## config.mk

```make
export PLATFORM = asap7
export DESIGN_NAME = bcd_countdown_timer
export DESIGN_NICKNAME = d
export VERILOG_FILES = /design/src/rtl/timer_pkg.sv /design/src/rtl/bcd7seg.sv /design/src/rtl/bcd_countdown_timer.sv
export SDC_FILE = /design/constraint.sdc
export NUM_CORES = 1
export LEC_CHECK = 0
export BUFFER_PORTS_ARGS = -buffer_cell BUFx4_ASAP7_75t_R
export CORE_ASPECT_RATIO = 1.2
export CORE_MARGIN = 1.2
export CORE_UTILIZATION = 52
export CORNER = TC
export DETAILED_ROUTE_END_ITERATION = 12
export PLACE_DENSITY_LB_ADDON = 0.08
export SLEW_MARGIN = 0
export SYNTH_ARGS = -nofsm -noshare
export SYNTH_HDL_FRONTEND = slang
export SYNTH_SLANG_ARGS = --single-unit
```

## constraint.sdc

```tcl
# times in ps, capacitances in fF
create_clock -name CLOCK_50 -period 340 [get_ports CLOCK_50]
set_clock_uncertainty 15 [all_clocks]
set_input_delay 68 -clock CLOCK_50 [delete_from_list [all_inputs] [get_ports CLOCK_50]]
set_output_delay 68 -clock CLOCK_50 [all_outputs]
set_load 5 [all_outputs]
```

## src/rtl/timer_pkg.sv

```systemverilog
// Shared types and helpers for the BCD countdown timer.
// State encoding, digit width, segment patterns, BCD clamp/decrement.
package timer_pkg;

  localparam int DIGIT_W = 4;
  localparam int NDIGITS = 4;
  localparam int BCD_W   = DIGIT_W * NDIGITS;

  typedef enum logic [1:0] {
    ST_IDLE,
    ST_RUN,
    ST_PAUSE,
    ST_EXPIRED
  } state_t;

  typedef struct packed {
    logic [DIGIT_W-1:0] digit;
    logic               borrow;
  } dec_t;

  localparam logic [0:6] SEG_0     = 7'b0000001;
  localparam logic [0:6] SEG_1     = 7'b1001111;
  localparam logic [0:6] SEG_2     = 7'b0010010;
  localparam logic [0:6] SEG_3     = 7'b0000110;
  localparam logic [0:6] SEG_4     = 7'b1001100;
  localparam logic [0:6] SEG_5     = 7'b0100100;
  localparam logic [0:6] SEG_6     = 7'b1100000;
  localparam logic [0:6] SEG_7     = 7'b0001111;
  localparam logic [0:6] SEG_8     = 7'b0000000;
  localparam logic [0:6] SEG_9     = 7'b0001100;
  localparam logic [0:6] SEG_BLANK = 7'b1111111;

  function automatic logic [DIGIT_W-1:0] clamp_digit(
    input logic [DIGIT_W-1:0] d
  );
    return (d > 4'd9) ? 4'd9 : d;
  endfunction

  function automatic logic [BCD_W-1:0] clamp_bcd(
    input logic [BCD_W-1:0] v
  );
    logic [BCD_W-1:0] r;
    r = '0;
    for (int i = 0; i < NDIGITS; i++)
      r[i*DIGIT_W +: DIGIT_W] = clamp_digit(v[i*DIGIT_W +: DIGIT_W]);
    return r;
  endfunction

  // One digit of a ripple-borrow decrement.
  function automatic dec_t dec_digit(
    input logic [DIGIT_W-1:0] d,
    input logic               bin
  );
    dec_t r;
    if (!bin) begin
      r.digit  = d;
      r.borrow = 1'b0;
    end else if (d == 4'd0) begin
      r.digit  = 4'd9;
      r.borrow = 1'b1;
    end else begin
      r.digit  = d - 4'd1;
      r.borrow = 1'b0;
    end
    return r;
  endfunction

  function automatic logic [BCD_W-1:0] dec_bcd(
    input logic [BCD_W-1:0] v
  );
    logic [BCD_W-1:0] r;
    logic             b;
    dec_t             t;
    r = '0;
    b = 1'b1;
    for (int i = 0; i < NDIGITS; i++) begin
      t = dec_digit(v[i*DIGIT_W +: DIGIT_W], b);
      r[i*DIGIT_W +: DIGIT_W] = t.digit;
      b = t.borrow;
    end
    return r;
  endfunction

endpackage

```

## src/rtl/bcd7seg.sv

```systemverilog
// BCD digit to active-low seven-segment decoder, purely combinational.
// Ports: bcd (4-bit digit in), seg ([0:6] = a..g, active low).
module bcd7seg
  import timer_pkg::*;
(
  input  logic [DIGIT_W-1:0] bcd,
  output logic [0:6]         seg
);

  always_comb begin
    seg = SEG_BLANK;
    unique case (bcd)
      4'd0:    seg = SEG_0;
      4'd1:    seg = SEG_1;
      4'd2:    seg = SEG_2;
      4'd3:    seg = SEG_3;
      4'd4:    seg = SEG_4;
      4'd5:    seg = SEG_5;
      4'd6:    seg = SEG_6;
      4'd7:    seg = SEG_7;
      4'd8:    seg = SEG_8;
      4'd9:    seg = SEG_9;
      default: seg = SEG_BLANK;
    endcase
  end

endmodule

```

## src/rtl/bcd_countdown_timer.sv

```systemverilog
// Four-digit BCD countdown timer (0.01 s steps) with load/start keys.
// Ports: CLOCK_50, RESET, PRESET, LOAD, START in; BCD_OUT, RUNNING, DONE, HEX3..0 out.
module bcd_countdown_timer #(
  parameter int TICK_DIV = 500000
) (
  input  logic        CLOCK_50,
  input  logic        RESET,
  input  logic [15:0] PRESET,
  input  logic        LOAD,
  input  logic        START,
  output logic [15:0] BCD_OUT,
  output logic        RUNNING,
  output logic        DONE,
  output logic [0:6]  HEX3,
  output logic [0:6]  HEX2,
  output logic [0:6]  HEX1,
  output logic [0:6]  HEX0
);
  import timer_pkg::*;

  localparam int PW = (TICK_DIV > 2) ? $clog2(TICK_DIV) : 1;
  localparam logic [PW-1:0] PRESC_LAST = PW'(TICK_DIV - 1);

  logic load_s1, load_s2, load_d, load_arm;
  logic start_s1, start_s2, start_d, start_arm;
  logic vld1, vld2;
  logic load_rise, start_rise;

  state_t           state;
  logic [BCD_W-1:0] count;
  logic [BCD_W-1:0] count_dec;
  logic [PW-1:0]    presc;

  // vld1/vld2 mark when the sync stages hold real samples instead of
  // reset fill; an input must be seen low before its edges are armed,
  // so a key held through reset release never fires.
  always_ff @(posedge CLOCK_50 or posedge RESET) begin
    if (RESET) begin
      load_s1   <= 1'b0;
      load_s2   <= 1'b0;
      load_d    <= 1'b0;
      load_arm  <= 1'b0;
      start_s1  <= 1'b0;
      start_s2  <= 1'b0;
      start_d   <= 1'b0;
      start_arm <= 1'b0;
      vld1      <= 1'b0;
      vld2      <= 1'b0;
    end else begin
      load_s1   <= LOAD;
      load_s2   <= load_s1;
      load_d    <= load_s2;
      start_s1  <= START;
      start_s2  <= start_s1;
      start_d   <= start_s2;
      vld1      <= 1'b1;
      vld2      <= vld1;
      load_arm  <= load_arm | (vld2 & ~load_s2);
      start_arm <= start_arm | (vld2 & ~start_s2);
    end
  end

  assign load_rise  = load_arm & load_s2 & ~load_d;
  assign start_rise = start_arm & start_s2 & ~start_d;

  assign count_dec = dec_bcd(count);

  // Key events outrank the prescaler; a pausing START freezes it in place.
  always_ff @(posedge CLOCK_50 or posedge RESET) begin
    if (RESET) begin
      state <= ST_IDLE;
      count <= '0;
      presc <= '0;
    end else if (load_rise) begin
      state <= ST_IDLE;
      count <= clamp_bcd(PRESET);
      presc <= '0;
    end else if (start_rise) begin
      unique case (state)
        ST_IDLE:    state <= (count == '0) ? ST_EXPIRED : ST_RUN;
        ST_RUN:     state <= ST_PAUSE;
        ST_PAUSE:   state <= ST_RUN;
        ST_EXPIRED: state <= ST_EXPIRED;
      endcase
    end else if (state == ST_RUN) begin
      if (presc == PRESC_LAST) begin
        presc <= '0;
        if (count != '0) begin
          count <= count_dec;
          if (count_dec == '0)
            state <= ST_EXPIRED;
        end else begin
          state <= ST_EXPIRED;
        end
      end else begin
        presc <= presc + 1'b1;
      end
    end
  end

  assign BCD_OUT = count;
  assign RUNNING = (state == ST_RUN);
  assign DONE    = (state == ST_EXPIRED);

  bcd7seg u_seg3 (.bcd(count[15:12]), .seg(HEX3));
  bcd7seg u_seg2 (.bcd(count[11:8]),  .seg(HEX2));
  bcd7seg u_seg1 (.bcd(count[7:4]),   .seg(HEX1));
  bcd7seg u_seg0 (.bcd(count[3:0]),   .seg(HEX0));

endmodule

```

# Word level (Yosys, flattened, before mapping)
# Memory sizes are Yosys's and may differ from the RTL's.
# Index checks and enable logic that the tools add are counted.
# classes
bitwise_logic	12
eq_ne	6
magnitude_cmp	4
n_mux	28
n_reduce_logical	16
n_addsub	5
# ops
cell	n
$mux 16	5
$mux 19	4
$mux 5	7
$logic_not 16->1	2
$add 19x1->19 const B	1
$eq 19x19->1 const B	1
$gt 4x4->1 const B	4
$logic_not 4->1	4
$mux 4	4
$reduce_bool 16->1	1
$sub 4x1->4 const B	4
$mux 2	7
$pmux 2 s4	1
$and 1x1->1	6
$reduce_bool 2->1	3
$reduce_bool 3->1	2
$eq 2x2->1 const B	2
$ne 4x3->1 const B	1
$not 1->1	4
$reduce_and 4->1	1
$reduce_and 3->1	1
$eq 2x1->1 const B	1
$logic_not 2->1	1
$ne 2x2->1 const B	1
2 further kinds	3
# word_totals
wordCells	88
register_bits	47
mem_count	4
romBits	448
# memory_table
memory	depth	word_bits	read_ports	rd_ports_with_merged_regs	write_ports	line_no	rtl
(name not given)	16	7	1	0	0	bcd7seg.sv:12	unique case (bcd)
(name not given)	16	7	1	0	0	bcd7seg.sv:12	
(name not given)	16	7	1	0	0	bcd7seg.sv:12	
(name not given)	16	7	1	0	0	bcd7seg.sv:12	

# Logic depth before layout (Yosys ltp)
# Gate-level depths: netlist (run 1).
# depth
ltp_word	12
ltp_mapped	8
mapped_depth_nobuf	7

# Hierarchy
# A second synthesis (run 1) with hierarchy kept.
# hier_totals
cells_unflattened	404
area_unflattened_um2	52.153
# modules_own_cells
mod	seq_area_each_um2	cells_each	area_per_inst_um2	n_inst
bcd_countdown_timer	17.817	305	41.597	1
bcd7seg (u_seg1 ...)	0.000	25	2.741	2
bcd7seg (u_seg2)	0.000	26	2.581	1
bcd7seg (u_seg0)	0.000	23	2.493	1

# Worst setup path after synthesis (run 1)
# No wires, ideal clock.
# synth_timing
kind	register -> register
start	register presc[13]
end	register count[13], in the netlist BCD_OUT[13]
path_stages_with_launch	9
path_slack_ps	-17.0
synth_period_minus_slack_ps	357.0
setup_time_ps	21.5
t_arrival_ps	320.5
path_buffers	2
path_cell_list	DFFASRHQNx1 BUFx6f OR4x1 OR5x1 OR5x1 BUFx6f OR4x1 NAND2x1 AO32x1
# synth_via
elab_chain_len	3
# synth_rtl
element	line_no	rtl
start: declaration	bcd_countdown_timer.sv:32	logic [PW-1:0] presc;
start signal: assignment	bcd_countdown_timer.sv:96	presc <= presc + 1'b1;
$eq 19x19->1	bcd_countdown_timer.sv:86	if (presc == PRESC_LAST) begin
$reduce_bool 2->1 (no line)	-	
$reduce_and 4->1 (no line)	-	
end signal: assignment	bcd_countdown_timer.sv:76	count <= clamp_bcd(PRESET);
end signal: assignment	bcd_countdown_timer.sv:89	count <= count_dec;
end: declaration	bcd_countdown_timer.sv:30	logic [BCD_W-1:0] count;
# No other way between the ends.
# A chain may end at the register's enable or synchronous reset.

# Worst setup path after layout (run 1)
# layout_timing
start	register count[5], in the netlist BCD_OUT[5]
end	output HEX1[3] (netlist bit)
# layout_via
elab_chain_len	1
# layout_rtl
element	line_no	rtl
$mem_v2 16x7	-	
end: declaration	bcd_countdown_timer.sv:16	output logic [0:6] HEX1,
# No other way between the ends.

==> impl_metrics.py, run 1 <==
metrics = {
    "cells_and_area": {
        "final_layout_size_suffix_gt1_frac": 0.465,
        "stdcell_area_sq_um": 73.3,
        "fin_cells": 682,
        "area_delta_synth_final_pct": 43.8,
        "nFillCells": 471,
        "fin_nets": 623,
        "n_antenna_cell": 0,
    },
    "worst_setup_path": {
        "regToRegSetupSlack_ps": -6,
        "worstPathArrival_ps": 267,
        "reg2regPathDepth": 6,
        "worstPathRequired_ps": 257,
        "critPathCaptureType": "output pin",
        "r2r-start": "presc[15]",
        "crit_type": "register to output pin",
        "cp_max_fo": 3,
        "reg2reg_to": "BCD_OUT[13]",
        "critPathLaunchType": "register",
    },
    "route": {
        "num_vias": 4616,
        "dr_wl_m3_um": 669,
        "ant_nets": 0,
        "drc": 0,
        "firstDrtPassIters": 4,
        "viasPerCell": 6.77,
        "wl_m2_um": 409,
        "wirelength_um": 1240,
        "wl_per_cell_um": 1.82,
        "drtIter0Drc": 93,
        "wl_m4_um": 119,
    },
    "placement": {
        "hpwl_um": 895,
        "placed_cell_area_sq_um": 64.4,
        "port-buffer-count": 65,
        "dpl.cell_count": 619,
        "place.gp.congestion": 0.576,
    },
    "timing": {
        "tightest_slew_ps": 207,
        "min_period_ps": 350,
        "setup_slack_ps": -10.3,
        "finalHoldViolCount": 0,
        "setup_viol": 17,
        "fmax_mhz": 2850,
        "slew_headroom": 0.353,
        "finalMaxSlewViolations": 0,
        "fin_crit_sh": 1.03,
        "rsz0062_at_grt": "yes",
    },
    "floorplanning": {
        "initial_core_util": 0.540,
        "die_w_um": 11.4,
        "die_h_um": 13.2,
        "std_cell_rows": 39,
        "io_pins": 66,
        "coreArea_sq_um": 94.4,
        "die_area_sq_um": 151,
    },
    "synth": {
        "synth_seq_cells": 47,
        "yosysWarningCount": 1,
        "ys.flop_type": "DFFASRHQNx1",
        "synth_most_common_cell": "INVx1",
        "synth_cell_types": 34,
        "netlist_area_sq_um": 50.9,
        "syn_avg_cell_area_sq_um": 0.126,
        "syn-instance-count": 405,
        "async_flop_share": 1.00,
        "yosysTopAreaCell": "DFFASRHQNx1",
        "synth_area_leaders": "DFFASRHQNx1 35%, AO21x1 7.9%, OA21x2 5.0%",
        "ys_seq_area_frac": 0.350,
        "yosysTopAreaCellShare": 0.350,
        "synthTopCellsByCount": "51 x INVx1, 47 x DFFASRHQNx1, 46 x AO21x1, 25 x OA21x2, 24 x AND3x1",
    },
    "global_routing": {
        "grt_pass1_vias": 4259,
        "grt_max_degree": 48,
        "grt_busiest_layer": "M3",
        "overflow": 0,
        "grt_use_total": 0.0973,
        "grt_pass1_wl_um": 1990,
        "m4_usage": 0.0184,
        "use_m3": 0.215,
        "grt_use_m2": 0.208,
    },
    "clocking": {
        "cts_sinks": 47,
        "root_buffer": "BUFx2",
        "clockBufferDepth": 2,
        "h-tree-depth": 2,
        "cts-buffers-inserted": 5,
        "insertion_delay_ps": 59,
        "cts.clk_slew.worst_paths_ps": 47,
        "cts_tree": "done",
    },
    "worst_hold_path": {
        "min_path_type": "input port to register",
        "min_to": "load_s1",
        "hp-start": "LOAD",
        "hold_path_depth": 2,
    },
    "power": {
        "power_density_mw_per_mm2": 8550,
        "fin_total_pwr_uw": 627,
        "peakVddDrop_mv": 3.52,
        "p_leak_nw": 65.8,
    },
    "outcome": {
        "violations": "setup timing",
        "status": "complete, but fails checks",
    },
    "job": {
        "maxCapViolations": 0,
    },
}
-- critical path: stages, from the launching register on --
cell	delay [ps]
DFFASRHQNx1	78
BUFx3	29
AND2x4	20
AO21x1	23
NAND2x1	13
OA21x2	24
BUFx6f	19
-- placed cells by master (no fill, tap or decap), types with 13 or more instances in the layout --
cell type | netlist | layout
BUFx6f | 2 | 39
AO21x1 | 46 | 46
INVx1 | 51 | 34
BUFx4 | 0 | 42
NOR2x1 | 16 | 14
OA21x2 | 25 | 25
AND3x1 | 24 | 23
TIEHIx1 | 1 | 48
NAND2x1 | 23 | 21
DFFASRHQNx1 | 47 | 47
INVx2 | 0 | 13
AND4x1 | 16 | 15
BUFx3 | 1 | 79
OR3x1 | 21 | 21
AND2x2 | 20 | 14
-- timing repair --
| item | CTS | global route |
|---|---|---|
| setup buffers | 36 | 16 |
| pin swaps | 10 | 17 |
| hold buffers | 2 | 0 |
| resized for setup | 72 | 32 |
| hold endpoints to repair | 2 | 0 |
| cloned | 0 | 1 |
| endpoints found under the setup margin | 32 | 41 |
-- cells by family after synthesis --
kind of cell / synth area share
AOI/OAI and AO/OA: 0.255
buffers and inverters: 0.0827
DFF: 0.350
xor gates and xnor gates: 0.0349
and+or+nand+nor: 0.277
other: 0.000859
-- layer usage --
metal | vias to the layer above | part of all wire
M7 | - | 0
M6 | 0 | 0
M5 | 0 | 0.035
M4 | 50 | 0.096
M3 | 314 | 0.54
M2 | 2475 | 0.33
M1 | 1777 | -
-- area by class of cell --
type,count,area [sq um],area share
clock buffer,7,0.773,0.0105
clock inverter,1,0.117,0.00159
inverter,51,2.60,0.0354
multi-input combinational,282,29.9,0.408
sequential,47,17.8,0.243
tap,78,2.27,0.0310
tie,48,2.10,0.0287
timing repair buffer,168,17.7,0.242
-- state kept, by name, summed over array words and instances, names as in the netlist --
register	flops
load_d	1
load_arm	1
start_s1	1
load_s1	1
start_s2	1
BCD_OUT	16
vld2	1
presc	19
start_arm	1
state	2
vld1	1
load_s2	1
start_d	1
-- how the worst max path moves through the flow --
stage / from / endpoint / slack (ps) / cells past startpoint
6_report: BCD_OUT[5] / HEX1[3] / -10 / 6
5_1_grt: BCD_OUT[5] / HEX1[3] / -20 / 6
4_1_cts: BCD_OUT[5] / HEX1[3] / -11 / 6
3_5_place_dp: presc[16] / BCD_OUT[13] / -4 / 6
3_3_place_gp: presc[16] / BCD_OUT[13] / 1 / 6
2_1_floorplan: presc[15] / BCD_OUT[13] / -16 / 7
-- metrics by stage --
stage	TNS [ps]	hold slack (ps)	worst slack, ps	util
3_5_place_dp	-3.84	34.2	-3.84	0.682
4_1_cts	-60.4	9.42	-11.4	0.750
3_3_place_gp	0	32.5	1.14	0.682
6_report	-89.0	10.9	-10.3	0.776
5_1_grt	-262	5.87	-20.1	0.776
2_1_floorplan	-37.3	31.6	-16.2	-
-- where the power goes --
part	leakage (nW)	internal, mW	switching, mW
clock network	1.11	0.0418	0.0566
registers	7.68	0.131	0.0108
logic	57.1	0.198	0.188
total	65.8	0.371	0.256
Power figures use the tool's default switching activity.
==> run 2: changes to the inputs <==
SYNTH_HIERARCHICAL = 1   (was not set)
SYNTH_MINIMUM_KEEP_SIZE = 0   (was not set)
==> run 2 against run 1 <==
- the flow still finishes with violations (setup timing)
- combinational power increased to 2.5 times the previous value
- largest cell class unchanged
- via count down 2.6%
- largest power group unchanged
- critical path type unchanged
- critical endpoint is now HEX0[3]
- first-iteration DRC count is 1.1% higher
==> impl_metrics.py, run 2 <==
metrics = {
    "worst_setup_path": {
        "cp_max_fo": 7,
        "crit_start": "BCD_OUT[3]",
        "r2r-start": "BCD_OUT[2]",
        "worstPathArrival_ps": 263,
        "crit_type": "register to output pin",
        "cpMaxStageDelayCell": "DFFASRHQNx1",
        "cp_cell_sequence": "BUFx3 > INVx4 > BUFx6f > OR4x2 > AND3x2 > BUFx6f",
        "worstPathRequired_ps": 257,
        "critPathLaunchType": "register",
        "path_common_cell": "BUFx6f",
        "critPathMaxStageDelay_ps": 65,
        "critPathCaptureType": "output pin",
    },
    "cells_and_area": {
        "final_cell_mix": "71 x BUFx3, 49 x BUFx4, 48 x TIEHIx1",
        "fin_cells": 671,
        "layout_commonest_cell": "BUFx3",
        "n_antenna_cell": 0,
        "regMostFlops": "presc",
        "largest_register_ffs": 19,
        "final_layout_size_suffix_gt1_frac": 0.503,
        "area_delta_synth_final_pct": 38.2,
        "fin_util": 0.735,
        "fin_nets": 610,
    },
    "global_routing": {
        "overflow": 0,
        "grt_use_total": 0.0896,
        "grt_pass1_wl_um": 1870,
        "grt_max_degree": 29,
        "grt_pass1_vias": 4358,
    },
    "clocking": {
        "cts_tree": "done",
        "root_buffer": "BUFx4",
        "cts.clk_slew.worst_paths_ps": 29,
        "clockBufferDepth": 2,
        "cts_sinks": 47,
        "insertion_delay_ps": 59,
        "h-tree-depth": 2,
        "cts-buffers-inserted": 5,
    },
    "timing": {
        "slew_headroom": 0.723,
        "tightest_slew_ps": 88.7,
        "finalSetupTns_ps": -38.3,
        "rsz0062_at_grt": "yes",
        "finalMaxSlewViolations": 0,
        "holdWs_ps": 13.1,
        "fmax_mhz": 2890,
        "finalHoldViolCount": 0,
        "fin_crit_sh": 1.02,
        "min_period_ps": 346,
        "setup_slack_ps": -6.16,
        "setup_viol": 10,
    },
    "synth": {
        "netlist_area_sq_um": 52.2,
        "syn_avg_cell_area_sq_um": 0.129,
        "syn-instance-count": 404,
        "synth_most_common_cell": "INVx1",
        "yosysTopAreaCellShare": 0.342,
        "ys_seq_area_frac": 0.342,
        "async_flop_share": 1.00,
        "synth_area_leaders": "DFFASRHQNx1 34%, AO21x1 5.7%, OA21x2 5.1%",
        "synth_seq_cells": 47,
        "ys.flop_type": "DFFASRHQNx1",
        "yosysTopAreaCell": "DFFASRHQNx1",
        "synth_cell_types": 42,
        "synthTopCellsByCount": "54 x INVx1, 47 x DFFASRHQNx1, 34 x AO21x1, 26 x OA21x2, 26 x OR3x1",
        "yosysWarningCount": 36,
    },
    "floorplanning": {
        "die_area_sq_um": 154,
        "die_w_um": 11.5,
        "initial_core_util": 0.532,
        "std_cell_rows": 40,
        "io_pins": 66,
        "coreArea_sq_um": 98.0,
        "die_h_um": 13.4,
    },
    "power": {
        "fin_total_pwr_mw": 1.27,
        "p_int_uw": 711,
        "power.switching_uw": 555,
        "sw_frac_of_total": 0.438,
        "p_clk_frac": 0.080,
        "p_leak_nw": 62.7,
        "combPwrFrac": 0.772,
        "pwr-share-seq": 0.148,
        "power_density_mw_per_mm2": 17600,
        "peakVddDrop_mv": 7.62,
    },
    "route": {
        "firstDrtPassIters": 6,
        "wl_m2_um": 381,
        "num_vias": 4497,
        "viasPerCell": 6.70,
        "ant_nets": 0,
        "wirelength_um": 1160,
        "wl_per_cell_um": 1.72,
        "wl_m4_um": 87,
        "drc": 0,
        "drtIter0Drc": 94,
        "dr_wl_m3_um": 645,
        "top_layer_used": "M5",
    },
    "placement": {
        "dpl.cell_count": 620,
        "place.gp.congestion": 0.600,
        "port-buffer-count": 65,
        "hpwl_um": 863,
    },
    "outcome": {
        "status": "complete, but fails checks",
        "violations": "setup timing",
    },
    "job": {
        "maxCapViolations": 0,
    },
    "worst_hold_path": {
        "min_path_type": "input port to async pin",
    },
}
run 2: final cells by class:
type | instances | area, sq um
Fill cell | 548 | 25.9
Timing Repair Buffer | 154 | 16.1
Sequential cell | 47 | 17.8
Tap cell | 80 | 2.33
Clock buffer | 6 | 0.714
Multi-Input combinational cell | 277 | 29.6
Inverter | 56 | 3.11
Clock inverter | 2 | 0.233
Tie cell | 48 | 2.10
Timing Repair inverter | 1 | 0.0437
run 2: worst max-delay path, delay by kind of cell, from the launching register on:
kind,cells,cell delay (ps)
buffers and inverters,4,76
AND/OR/NAND/NOR,2,63
flip-flops,1,65
run 2: cell families (layout without fill, tap and decap cells):
family | count (synthesis) | in the layout | synth area share
AO/OA/AOI/OAI | 121 | 121 | 0.258
other | 1 | 48 | 0.000839
flip-flops | 47 | 47 | 0.342
AND/OR/NAND/NOR | 143 | 144 | 0.261
buffers and inverters | 80 | 219 | 0.101
XOR/XNOR | 12 | 12 | 0.0372
run 2: path summary, 6_finish.rpt:
check,endpoint,slack (ps),cells after the start
worst max-delay path,HEX0[3],-6,6
worst min-delay path,load_s1,13,2
worst max register to register,BCD_OUT[9],-6,7
worst min register to register,load_s2,31,1
max in group asynchronous,BCD_OUT[0],219,3
min in group CLOCK_50,load_s1,14,2
run 2: stage by stage:
stage | area, sq um | setup slack [ps]
after floorplan | 54.2 | 8.89
after global placement | 64.7 | 11.2
after detailed placement | 64.7 | 8.80
after CTS | 70.4 | -6.33
after global routing | 72.1 | -14.1
final | 72.1 | -6.16
run 2: repair_timing:
item                       in CTS  in global routing
hold endpoints to repair        2                  0
pin swaps                       7                 14
setup endpoints to repair      28                 30
setup buffers                  33                  6
gates resized for setup        71                 37
hold buffers                    2                  0
gates cloned                    1                  1
run 2: power by group through the flow:
| stage | Clock, mW | Sequential (mW) | Combinational, mW |
|---|---|---|---|
| 3_3_place_gp | 0 | 0.193 | 0.785 |
| 5_1_grt | 0.107 | 0.189 | 1.01 |
| 4_1_cts | 0.102 | 0.186 | 0.930 |
| 3_5_place_dp | 0 | 0.194 | 0.790 |
| 6_report | 0.101 | 0.187 | 0.978 |
| 2_1_floorplan | 0 | 0.197 | 0.575 |
run 2: layer usage:
metal  track usage  up-vias
M4          0.0202       52
M1               -     1748
M6               0        0
M3           0.210      249
M2           0.173     2448
M7               0        -
M5          0.0277        0
